[src/rtl/lsnn_pkg.sv]
// Shared definitions for the spike-rate decoder: FSM states, default
// geometry and the saturating-max helper used by the counters.
package lsnn_pkg;

  typedef enum logic {
    IDLE = 1'b0,
    RUN  = 1'b1
  } state_t;

  localparam int unsigned DEF_WIN_LOG2 = 4;
  localparam int unsigned DEF_CW       = 8;

  function automatic int unsigned sat_max(input int unsigned width);
    if (width >= 32) return 32'hFFFF_FFFF;
    return (32'd1 << width) - 32'd1;
  endfunction

endpackage

[src/rtl/lsnn_sat_counter.sv]
// Saturating up-counter with synchronous clear; reset value is either zero
// or full scale. next_value exposes the pre-clear increment result.
module lsnn_sat_counter
  import lsnn_pkg::*;
#(
  parameter int unsigned W       = DEF_CW,
  parameter bit          RST_SAT = 1'b0
) (
  input  logic         clk,
  input  logic         rst,
  input  logic         en,
  input  logic         clr,
  output logic [W-1:0] value,
  output logic [W-1:0] next_value
);

  localparam logic [W-1:0] MAX = W'(sat_max(W));

  assign next_value = (en && (value != MAX)) ? value + W'(1) : value;

  always_ff @(posedge clk or posedge rst) begin
    if (rst)      value <= RST_SAT ? MAX : '0;
    else if (clr) value <= '0;
    else          value <= next_value;
  end

endmodule

[src/rtl/lsnn_spike_rate_decoder.sv]
// Windowed spike-rate / peak-threshold decoder with a one-deep result slot,
// plus an inter-spike-interval monitor that runs independently of en.
module lsnn_spike_rate_decoder
  import lsnn_pkg::*;
#(
  parameter int unsigned WIN_LOG2 = DEF_WIN_LOG2,
  parameter int unsigned CW       = DEF_CW
) (
  input  logic          clk,
  input  logic          rst_n,
  input  logic          en,
  input  logic          spike_in,
  input  logic [7:0]    thresh_in,
  input  logic          out_ready,
  output logic          out_valid,
  output logic [CW-1:0] rate_out,
  output logic [7:0]    peak_thr,
  output logic [CW-1:0] isi_out,
  output logic          isi_valid,
  output logic          overrun
);

  localparam logic [CW-1:0] ISI_MAX = CW'(sat_max(CW));

  state_t              state, state_next;
  logic                counting, terminal, slot_free;
  logic [WIN_LOG2-1:0] win;
  logic [CW-1:0]       count, count_next, isi_count, isi_next;
  logic [7:0]          peak, peak_next;
  logic                no_prior;

  always_ff @(posedge clk or posedge rst_n) begin
    if (rst_n) state <= IDLE;
    else       state <= state_next;
  end

  always_comb begin
    state_next = state;
    counting   = 1'b0;
    case (state)
      IDLE: if (en) state_next = RUN;
      RUN:  if (en) counting = 1'b1;
            else    state_next = IDLE;
      default: state_next = IDLE;
    endcase
  end

  assign terminal  = counting && (win == '1);
  assign slot_free = !out_valid || out_ready;
  assign peak_next = (thresh_in > peak) ? thresh_in : peak;

  // Clearing on terminal lets the next window start from 0 while the
  // terminal cycle's own contribution is captured via count_next.
  lsnn_sat_counter #(.W(CW), .RST_SAT(1'b0)) u_rate (
    .clk        (clk),
    .rst        (rst_n),
    .en         (counting && spike_in),
    .clr        (!counting || terminal),
    .value      (count),
    .next_value (count_next)
  );

  lsnn_sat_counter #(.W(CW), .RST_SAT(1'b1)) u_isi (
    .clk        (clk),
    .rst        (rst_n),
    .en         (1'b1),
    .clr        (spike_in),
    .value      (isi_count),
    .next_value (isi_next)
  );

  always_ff @(posedge clk or posedge rst_n) begin
    if (rst_n) begin
      win  <= '0;
      peak <= '0;
    end else if (!counting || terminal) begin
      win  <= '0;
      peak <= '0;
    end else begin
      win  <= win + WIN_LOG2'(1);
      peak <= peak_next;
    end
  end

  always_ff @(posedge clk or posedge rst_n) begin
    if (rst_n) begin
      out_valid <= 1'b0;
      rate_out  <= '0;
      peak_thr  <= '0;
      overrun   <= 1'b0;
    end else if (terminal && slot_free) begin
      out_valid <= 1'b1;
      rate_out  <= count_next;
      peak_thr  <= peak_next;
    end else begin
      if (out_valid && out_ready) out_valid <= 1'b0;
      if (terminal)               overrun   <= 1'b1;
    end
  end

  always_ff @(posedge clk or posedge rst_n) begin
    if (rst_n) begin
      isi_out   <= '0;
      isi_valid <= 1'b0;
      no_prior  <= 1'b1;
    end else begin
      isi_valid <= spike_in;
      if (spike_in) begin
        isi_out  <= no_prior ? ISI_MAX : isi_next;
        no_prior <= 1'b0;
      end
    end
  end

endmodule

[config.mk]
export PLATFORM = ihp-sg13g2
export DESIGN_NAME = lsnn_spike_rate_decoder
export DESIGN_NICKNAME = d
export VERILOG_FILES = /design/src/rtl/lsnn_pkg.sv /design/src/rtl/lsnn_sat_counter.sv /design/src/rtl/lsnn_spike_rate_decoder.sv
export SDC_FILE = /design/constraint.sdc
export NUM_CORES = 1
export LEC_CHECK = 0
export BUFFER_PORTS_ARGS = -buffer_cell sg13g2_buf_2
export CORE_MARGIN = 25
export CORE_UTILIZATION = 50
export DETAILED_ROUTE_END_ITERATION = 10
export HOLD_SLACK_MARGIN = 0.15
export PLACE_DENSITY = 0.84
export REMOVE_ABC_BUFFERS = 1
export SYNTH_ARGS = -nofsm -noshare
export SYNTH_HDL_FRONTEND = slang
export SYNTH_SLANG_ARGS = --single-unit
[constraint.sdc]
create_clock -name clk -period 1.6 [get_ports clk]
set_input_delay 0.24 -clock clk [delete_from_list [all_inputs] [get_ports clk]]
set_output_delay 0.24 -clock clk [all_outputs]
set_load 0.01 [all_outputs]
* Yosys cells after proc, flatten, opt, wreduce, memory -nomap -nowiden
Index checks and enable logic that the tools add are counted.
** Storage, ports and cells
- Bits in registers :: 57
- Bits in latches :: 0
- Memory bits (writable) :: 0
- Memory bits (read-only) :: 0
- Bits of input ports :: 13
- Output and inout bits :: 27
- Memories kept :: 0
** Operators by class
- $add $sub $neg :: 3
- Multipliers :: 0
- Div/mod/pow operators :: 0
- Magnitude comparators :: 1
- Equal/unequal tests :: 3
- Shift-type cells :: 0
- Muxes and demuxes :: 12
- Bitwise logic cells :: 1
- Reductions and logical operators :: 11
** Operators with widths (count)
- $mux W8 :: 7
- $add A8 B1 Y8 const B :: 2
- $ne A8 B8 Y1 const B :: 2
- $gt A8 B8 Y1 :: 1
- $logic_and A1 B1 Y1 :: 5
- $add A4 B1 Y4 const B :: 1
- $eq A4 B4 Y1 const B :: 1
- $mux W1 :: 4
- $mux W4 :: 1
- $logic_not A1 Y1 :: 2
- $logic_or A1 B1 Y1 :: 2
- $reduce_and A2 Y1 :: 1
- $reduce_bool A2 Y1 :: 1
- $not A1 Y1 :: 1

* Depth between registers and ports, before layout
Gate-level depths: netlist of run 1.
- Word-level depth :: 6
- Mapped depth :: 6
- Depth with buffers taken out :: 6

* By module
Synthesis of run 1 repeated with hierarchy kept, for this count alone.
** Second synthesis, totals
- Cells, all modules :: 311
- Area, all modules :: 5334.3 µm²
** Modules (own cells, without submodules)
- lsnn_spike_rate_decoder :: times used 1, cells each 197, area an instance 3587.0 µm², seq. area each 2008.5 µm²
- lsnn_sat_counter at u_rate :: times used 1, cells each 56, area an instance 899.9 µm², seq. area each 391.9 µm²
- lsnn_sat_counter at u_isi :: times used 1, cells each 58, area an instance 847.3 µm², seq. area each 391.9 µm²

* Least setup slack after synthesis of run 1
Ideal clock, no wire load.
- Path kind :: input -> register
- Start :: input port thresh_in[4]
- End :: register peak_thr[2]
- Setup time :: 122 ps
- Data arrival time :: 977 ps
- Data required time :: 1478 ps
- Path slack :: 501 ps
- Stages on the path :: 6
- Cell sequence :: nor2b_1 nor4_2 o21ai_1 a21oi_2 mux2_1 mux2_1
** Between the ends
- Cells in the longest elaborated chain, start to end :: 2
** Ends and longest elaborated chain
- start, declared :: RTL line lsnn_spike_rate_decoder.sv:13 : input logic [7:0] thresh_in,
- $gt A8 B8 Y1 :: RTL line lsnn_spike_rate_decoder.sv:50 : assign peak_next = (thresh_in > peak) ? thresh_in : peak;
- $mux W8 :: RTL line lsnn_spike_rate_decoder.sv:50
- end signal, assigned :: RTL line lsnn_spike_rate_decoder.sv:94 : peak_thr <= peak_next;
- end, declared :: RTL line lsnn_spike_rate_decoder.sv:17 : output logic [7:0] peak_thr,
No other way between the ends.
A chain may end at the register's enable or synchronous reset.

* Final worst setup path of run 1
- Start :: input port en
- End :: register peak_thr[7]
** Between the ends
- Cells in the longest elaborated chain, start to end :: 4
** Ends and longest elaborated chain
- start, declared :: RTL line lsnn_spike_rate_decoder.sv:11 : input logic en,
- $mux W1 :: RTL line lsnn_spike_rate_decoder.sv:42 : RUN: if (en) counting = 1'b1;
- $mux W1 :: RTL line lsnn_spike_rate_decoder.sv:40 : case (state)
- $logic_and A1 B1 Y1 :: RTL line lsnn_spike_rate_decoder.sv:48 : assign terminal = counting && (win == '1);
- $logic_and A1 B1 Y1 :: RTL line lsnn_spike_rate_decoder.sv:91 : end else if (terminal && slot_free) begin
No other way between the ends.

==> run_results.csv, run 1 <==
group,metric,value,unit
route,drt-initial-drc-count,97,
placement,gp_congestion,0.4856,
global_route,track_usage,0.05063,
global_route,grt_use_metal3,0.07344,
floorplanning,taps,0,
floorplanning,core-area,8578,um2
floorplanning,dieHeight,145.3,um
route,drc,0,
timing,final.min_clock_period,1312,ps
placement,dpl.hpwl,5686,um
route,vias,1750,
logic_synthesis,synth.distinct_cells,30,
logic_synthesis,yosys_warnings,1,
route,drt_first_pass_iters,4,
global_route,gr-max-usage-layer,"Metal2",
route,ant_nets,0,
global_route,overflow,0,
logic_synthesis,syn-cell-area,4538,um2
layout,nets,312,
clocking,cts_buffer_depth,2,
layout,layout_commonest_cell,"dfrbpq_1",
clocking,clock_latency,330,ps
logic_synthesis,ys_ff_latch,57,
timing,setup_viol,0,
pwr,p_int,2.768,mW
clocking,clock_sinks,57,
pwr,total_power,3.270,mW
flow_run,cap_violations,0,
floorplanning,num_rows,24,
layout,fillers,431,
pwr,combPwrFrac,0.045,
critical_path,reg2reg_depth,6,
timing,final_max_slew_viol_count,0,
global_route,grt_max_degree,17,
critical_path,start_kind,"input pin",
global_route,grtUsagemetal2,0.1364,
timing,skew,3.694,ps
critical_path,path_max_fanout,8,
route,post_drt_wl_per_cell,24.34,um
status,status,"complete, but fails checks",
floorplanning,die_width,145.3,um
logic_synthesis,yosysTopAreaCellShare,0.6154,
clocking,clockRootBuffer,"buf_4",
pwr,p_clk_frac,0.358,
timing,fmax,762.1,MHz
floorplanning,dieArea,21100,um2
clocking,cts_resized,0,
floorplanning,initial_core_util,0.5290,
global_route,grt_pass1_vias,1833,
timing,whs,161.1,ps
layout,mostFrequentLayoutCells,"57 x dfrbpq_1, 39 x nor2_1, 39 x buf_2",
critical_path,arrival,1510,ps
timing,hold_viol,0,
critical_path,end_kind,"flop",
timing,worstMarginPinSlew,253.7,ps
pwr,ir_drop,6114,uV
clocking,clk_pin_slew,30,ps
layout,area_growth,19.95,%
logic_synthesis,synth-main-ff-cell,"dfrbpq_1",
pwr,pwr-share-seq,0.597,
route,finalWirelength,7400,um
clocking,cts_tree,"built",
min_path,hp-class,"in -> reg",
layout,drive_gt1_frac,0.2303,
status,violations,"max-fanout violations",
min_path,hold_depth,3,
timing,slew_headroom,0.8988,
logic_synthesis,yosys.area.top_type,"dfrbpq_1",
logic_synthesis,synthCells,227,
pwr,switchingPower,501.8,uW
global_route,grt_pass1_wl,11720,um
critical_path,crit_type,"in -> reg",
clocking,htreeDepth,4,
placement,io_buffers,39,
pwr,power_density,600.8,nW/um2
clocking,cts-buffers-inserted,17,
timing,rsz0062_at_grt,"no",
logic_synthesis,synth.top_cells.by_area,"dfrbpq_1 62%, nor2_1 6.2%, mux2_1 5.2%",
timing,period_share,0.8201,
pwr,p_leak,229.3,nW
timing,fin_tns_setup,0,ps
global_route,antenna_found_initial,0,
layout,diodes,0,
floorplanning,num_io_pins,40,
pwr,switching_share,0.1534,
global_route,use_metal4,0,
logic_synthesis,syn_avg_cell_area,19.99,um2
timing,drv_fanout,1,
logic_synthesis,seq_area_frac_synth,0.6154,
critical_path,critical_path_required,1800,ps
route,vias_per_cell,5.757,
[per-layer routing]
layer / wire length (um) / up-vias
Metal2: 4255 / 772
Metal4: 61 / 0
Metal5: 0 / -
Metal1: - / 960
Metal3: 3083 / 18
[final timing paths]
check	start	end	slack, ps
setup reg to reg	win[0]$_DFF_PP0_	peak_thr[7]$_DFFE_PP0P_	370
max in group asynchronous	rst_n	no_prior$_DFFE_PP1P_	920
hold / removal	thresh_in[7]	peak[7]$_DFF_PP0_	160
min in group asynchronous	rst_n	peak_thr[1]$_DFFE_PP0P_	250
setup / recovery	en	peak_thr[7]$_DFFE_PP0P_	290
hold reg to reg	overrun$_DFFE_PP0P_	overrun$_DFFE_PP0P_	290
[cells in the mapped netlist (all sizes together), types with 2 or more instances]
cell type	count
or2	6
buf	6
xor2	9
dfrbpq	57
inv	8
nand3	4
o21ai	7
nor3	4
and3	3
xnor2	6
and2	2
nand4	2
nand2	7
nor2	39
mux2	13
a21oi	23
a21o	7
nand2b	7
nor2b	12
[layout make-up]
type                       count  area (um2)  area share
clock inverter                 7       38.10    0.007000
clock buffer                  17       391.9     0.07200
multi-input combinational    156        1653      0.3037
timing repair buffer          59       524.4     0.09633
inverter                       8       43.55    0.008000
sequential                    57        2792      0.5130
[critical path, stage by stage]
cell and delay [ps]:
dlygate4sd3_1 350, buf_2 90, nand2_1 160, nor3_1 270, buf_4 210, buf_1 100, nor2_1 40, a21oi_1 60
[sequential cells by signal (all words and copies together) (netlist names), 4 cells and up]
name,cells
isi_out,8
peak,8
peak_thr,8
rate_out,8
u_isi.value,8
u_rate.value,8
win,4
[power groups by stage]
stage / clock network [mW] / logic [mW] / registers (mW)
5_1_grt: 1.26 / 0.161 / 1.95
4_1_cts: 1.20 / 0.148 / 1.95
2_1_floorplan: 0 / 0.0830 / 1.97
3_3_place_gp: 0 / 0.140 / 1.97
6_report: 1.17 / 0.146 / 1.95
3_5_place_dp: 0 / 0.144 / 1.97
[per-stage QoR]
stage / util / instances / area [um2] / setup slack (ps)
finish: 0.6345 / 304 / 5443 / 287.9
CTS: 0.6345 / 304 / 5443 / 273.7
detailed placement: 0.5806 / 278 / 4981 / 296.7
global placement: 0.5806 / 278 / 4981 / 272.0
global route: 0.6345 / 304 / 5443 / 193.7
floorplan: - / 221 / 4489 / -96.74
[cells by family after synthesis]
family	share of synthesized area
buf+inv	0.02039
simple gates	0.1719
mux	0.05198
xor+xnor	0.04798
compound gates	0.09236
flops	0.6154
[what timing repair did]
item                       CTS  global route
hold buffers                 2             0
setup buffers                0             0
setup endpoints to repair    0             0
hold endpoints to repair     2             0
Note: power is estimated with default switching activity, not from simulation.
==> inputs of run 2 (changes only) <==
--- a/config.mk
+++ b/config.mk
@@ -10,7 +10,7 @@
 export CORE_UTILIZATION = 50
 export DETAILED_ROUTE_END_ITERATION = 10
 export HOLD_SLACK_MARGIN = 0.15
-export PLACE_DENSITY = 0.84
+export PLACE_DENSITY = 0.87
 export REMOVE_ABC_BUFFERS = 1
 export SYNTH_ARGS = -nofsm -noshare
 export SYNTH_HDL_FRONTEND = slang
==> constraint.sdc (replaced) <==
create_clock -name clk -period 1.2 [get_ports clk]
set_input_delay 0.18 -clock clk [delete_from_list [all_inputs] [get_ports clk]]
set_output_delay 0.18 -clock clk [all_outputs]
set_load 0.01 [all_outputs]
==> run_results.csv, run 2 (synthesized netlist as in run 1, its figures left out) <==
group,metric,value,unit
critical_path,arrival,1380,ps
placement,gp_congestion,0.4825,
critical_path,crit_top_cell,"mux2_1",
clocking,cts_buffer_depth,2,
timing,fmax,856.3,MHz
route,wl_metal3,3178,um
critical_path,worst-path-buf-inv,2,
status,status,"complete, but fails checks",
timing,fin_tns_setup,0,ps
pwr,power_density,780.5,nW/um2
timing,period_share,0.9732,
global_route,antenna_found_initial,0,
clocking,clk_pin_slew,30,ps
layout,nets,326,
layout,drive_gt1_frac,0.2358,
layout,area_growth,24.19,%
placement,io_buffers,39,
floorplanning,dieArea,21100,um2
route,ant_nets,0,
floorplanning,taps,0,
critical_path,reg2reg_depth,5,
route,wirelength_metal2,4423,um
timing,drv_fanout,1,
flow_run,cap_violations,0,
route,drt_first_pass_iters,4,
critical_path,critical_path_required,1410,ps
pwr,ir_drop,5574,uV
global_route,overflow,0,
timing,setup_viol,0,
status,violations,"max-fanout violations",
clocking,clock_sinks,57,
global_route,track_usage,0.05268,
route,finalWirelength,7762,um
timing,final_max_slew_viol_count,0,
layout,fin_util,0.6569,
route,drc,0,
pwr,p_leak,226.7,nW
critical_path,path_max_fanout,3,
clocking,clockRootBuffer,"buf_4",
critical_path,ff2ff_setup_slack,40,ps
layout,layout_commonest_cell,"dfrbpq_1",
route,drt-initial-drc-count,120,
floorplanning,num_rows,24,
critical_path,worst_path_max_delay_cell,"dlygate4sd3_1",
timing,hold_viol,0,
critical_path,r2r-start,"u_isi.value[0]$_DFF_PP1_",
min_path,min_to,"peak[1]$_DFF_PP0_",
global_route,grt_max_degree,17,
min_path,hp-start,"thresh_in[1]",
route,wl_metal4,160,um
floorplanning,core-area,8578,um2
layout,fillers,393,
clocking,htreeDepth,4,
route,post_drt_wl_per_cell,24.41,um
clocking,cts-buffers-inserted,17,
clocking,cts_tree,"built",
critical_path,end_kind,"flop",
critical_path,slowest_delay,350,ps
critical_path,crit_family,"compound AO/OA/AOI/OAI gates",
floorplanning,num_io_pins,40,
global_route,grt_pass1_vias,1841,
floorplanning,die_width,145.3,um
route,vias,1757,
clocking,clock_latency,330,ps
min_path,hp-class,"in -> reg",
layout,diodes,0,
critical_path,crit_chain,"dlygate4sd3_1 > buf_2 > a22oi_1 > o21ai_1 > a21o_1 > mux2_1 > mux2_1",
global_route,grt_pass1_wl,12110,um
critical_path,reg2reg_to,"u_isi.value[0]$_DFF_PP1_",
critical_path,start_kind,"input pin",
timing,final.min_clock_period,1168,ps
min_path,hold_depth,3,
timing,skew,3.479,ps
timing,worstMarginPinSlew,231.5,ps
route,vias_per_cell,5.525,
timing,slew_headroom,0.9077,
layout,mostFrequentLayoutCells,"57 x dfrbpq_1, 41 x buf_2, 39 x nor2_1",
critical_path,crit_type,"in -> reg",
placement,dpl.hpwl,5823,um
floorplanning,initial_core_util,0.5290,
floorplanning,dieHeight,145.3,um
==> run 2: changes by cell type in the layout (fill, tap and decap cells not counted), sizes merged <==
cell	before	now
dlygate4sd3	2	9
buf	74	81
==> run 2: per-stage QoR <==
| step | setup slack (ps) | hold WS (ps) | total power [mW] | cell area (um2) | cells |
|---|---|---|---|---|---|
| 3_5_place_dp | -12.45 | 276.3 | 2.822 | 5035 | 283 |
| 3_3_place_gp | 37.84 | 273.6 | 2.813 | 5035 | 283 |
| 5_1_grt | -5.635 | 169.8 | 4.539 | 5636 | 318 |
| 2_1_floorplan | -496.7 | 212.2 | 2.742 | 4489 | 221 |
| 4_1_cts | 40.27 | 165.7 | 4.422 | 5612 | 316 |
| 6_report | 32.18 | 174.8 | 4.398 | 5636 | 318 |
==> run 2: how the worst max path moves through the flow <==
| stage | depth (start not counted) | slack (ps) | endpoint | startpoint |
|---|---|---|---|---|
| final | 7 | 30 | peak_thr[1]$_DFFE_PP0P_ | thresh_in[0] |
| after global routing | 7 | -6 | peak_thr[1]$_DFFE_PP0P_ | thresh_in[7] |
| after CTS | 5 | 40 | u_isi.value[0]$_DFF_PP1_ | u_isi.value[0]$_DFF_PP1_ |
| after detailed placement | 7 | -10 | peak_thr[2]$_DFFE_PP0P_ | thresh_in[4] |
| after global placement | 7 | 40 | peak_thr[5]$_DFFE_PP0P_ | thresh_in[4] |
| after floorplan | 3 | -500 | peak_thr[0]$_DFFE_PP0P_ | win[0]$_DFF_PP0_ |
==> run 2: worst register-to-register path, stage delays in order, from the launching register on <==
cell and delay (ps):
dfrbpq_1 190, or2_2 170, or4_1 250, or3_2 190, buf_1 120, a21o_1 130
==> run 2: power by group <==
group          internal, mW  total (mW)  switching [mW]
Clock                  1.02        1.58           0.561
Combinational         0.106       0.213           0.107
Sequential             2.58        2.60          0.0209
Total                  3.71        4.40           0.689
==> run 2: metal layers <==
| layer | up-vias | GRT usage | part of all wire |
|---|---|---|---|
| Metal5 | - | 0 | 0 |
| Metal1 | 989 | - | - |
| Metal4 | 0 | 0.001492 | 0.021 |
| Metal3 | 21 | 0.07541 | 0.41 |
| Metal2 | 747 | 0.1417 | 0.57 |
==> run 2: final cells by class <==
type	count	area [um2]	share of cell area
flip-flops and latches	57	2792	0.4955
multi-input cells	156	1660	0.2946
repair buffers	73	709.4	0.1259
clock buffers	17	391.9	0.06954
inverters	8	43.55	0.007727
clock inverters	7	38.10	0.006761
==> run 2: timing repair <==
item,4_1_cts,5_1_grt
endpoints found under the hold margin,13,0
setup endpoints to repair,0,7
setup buffers,0,2
hold buffers,9,0
resized for setup,0,3
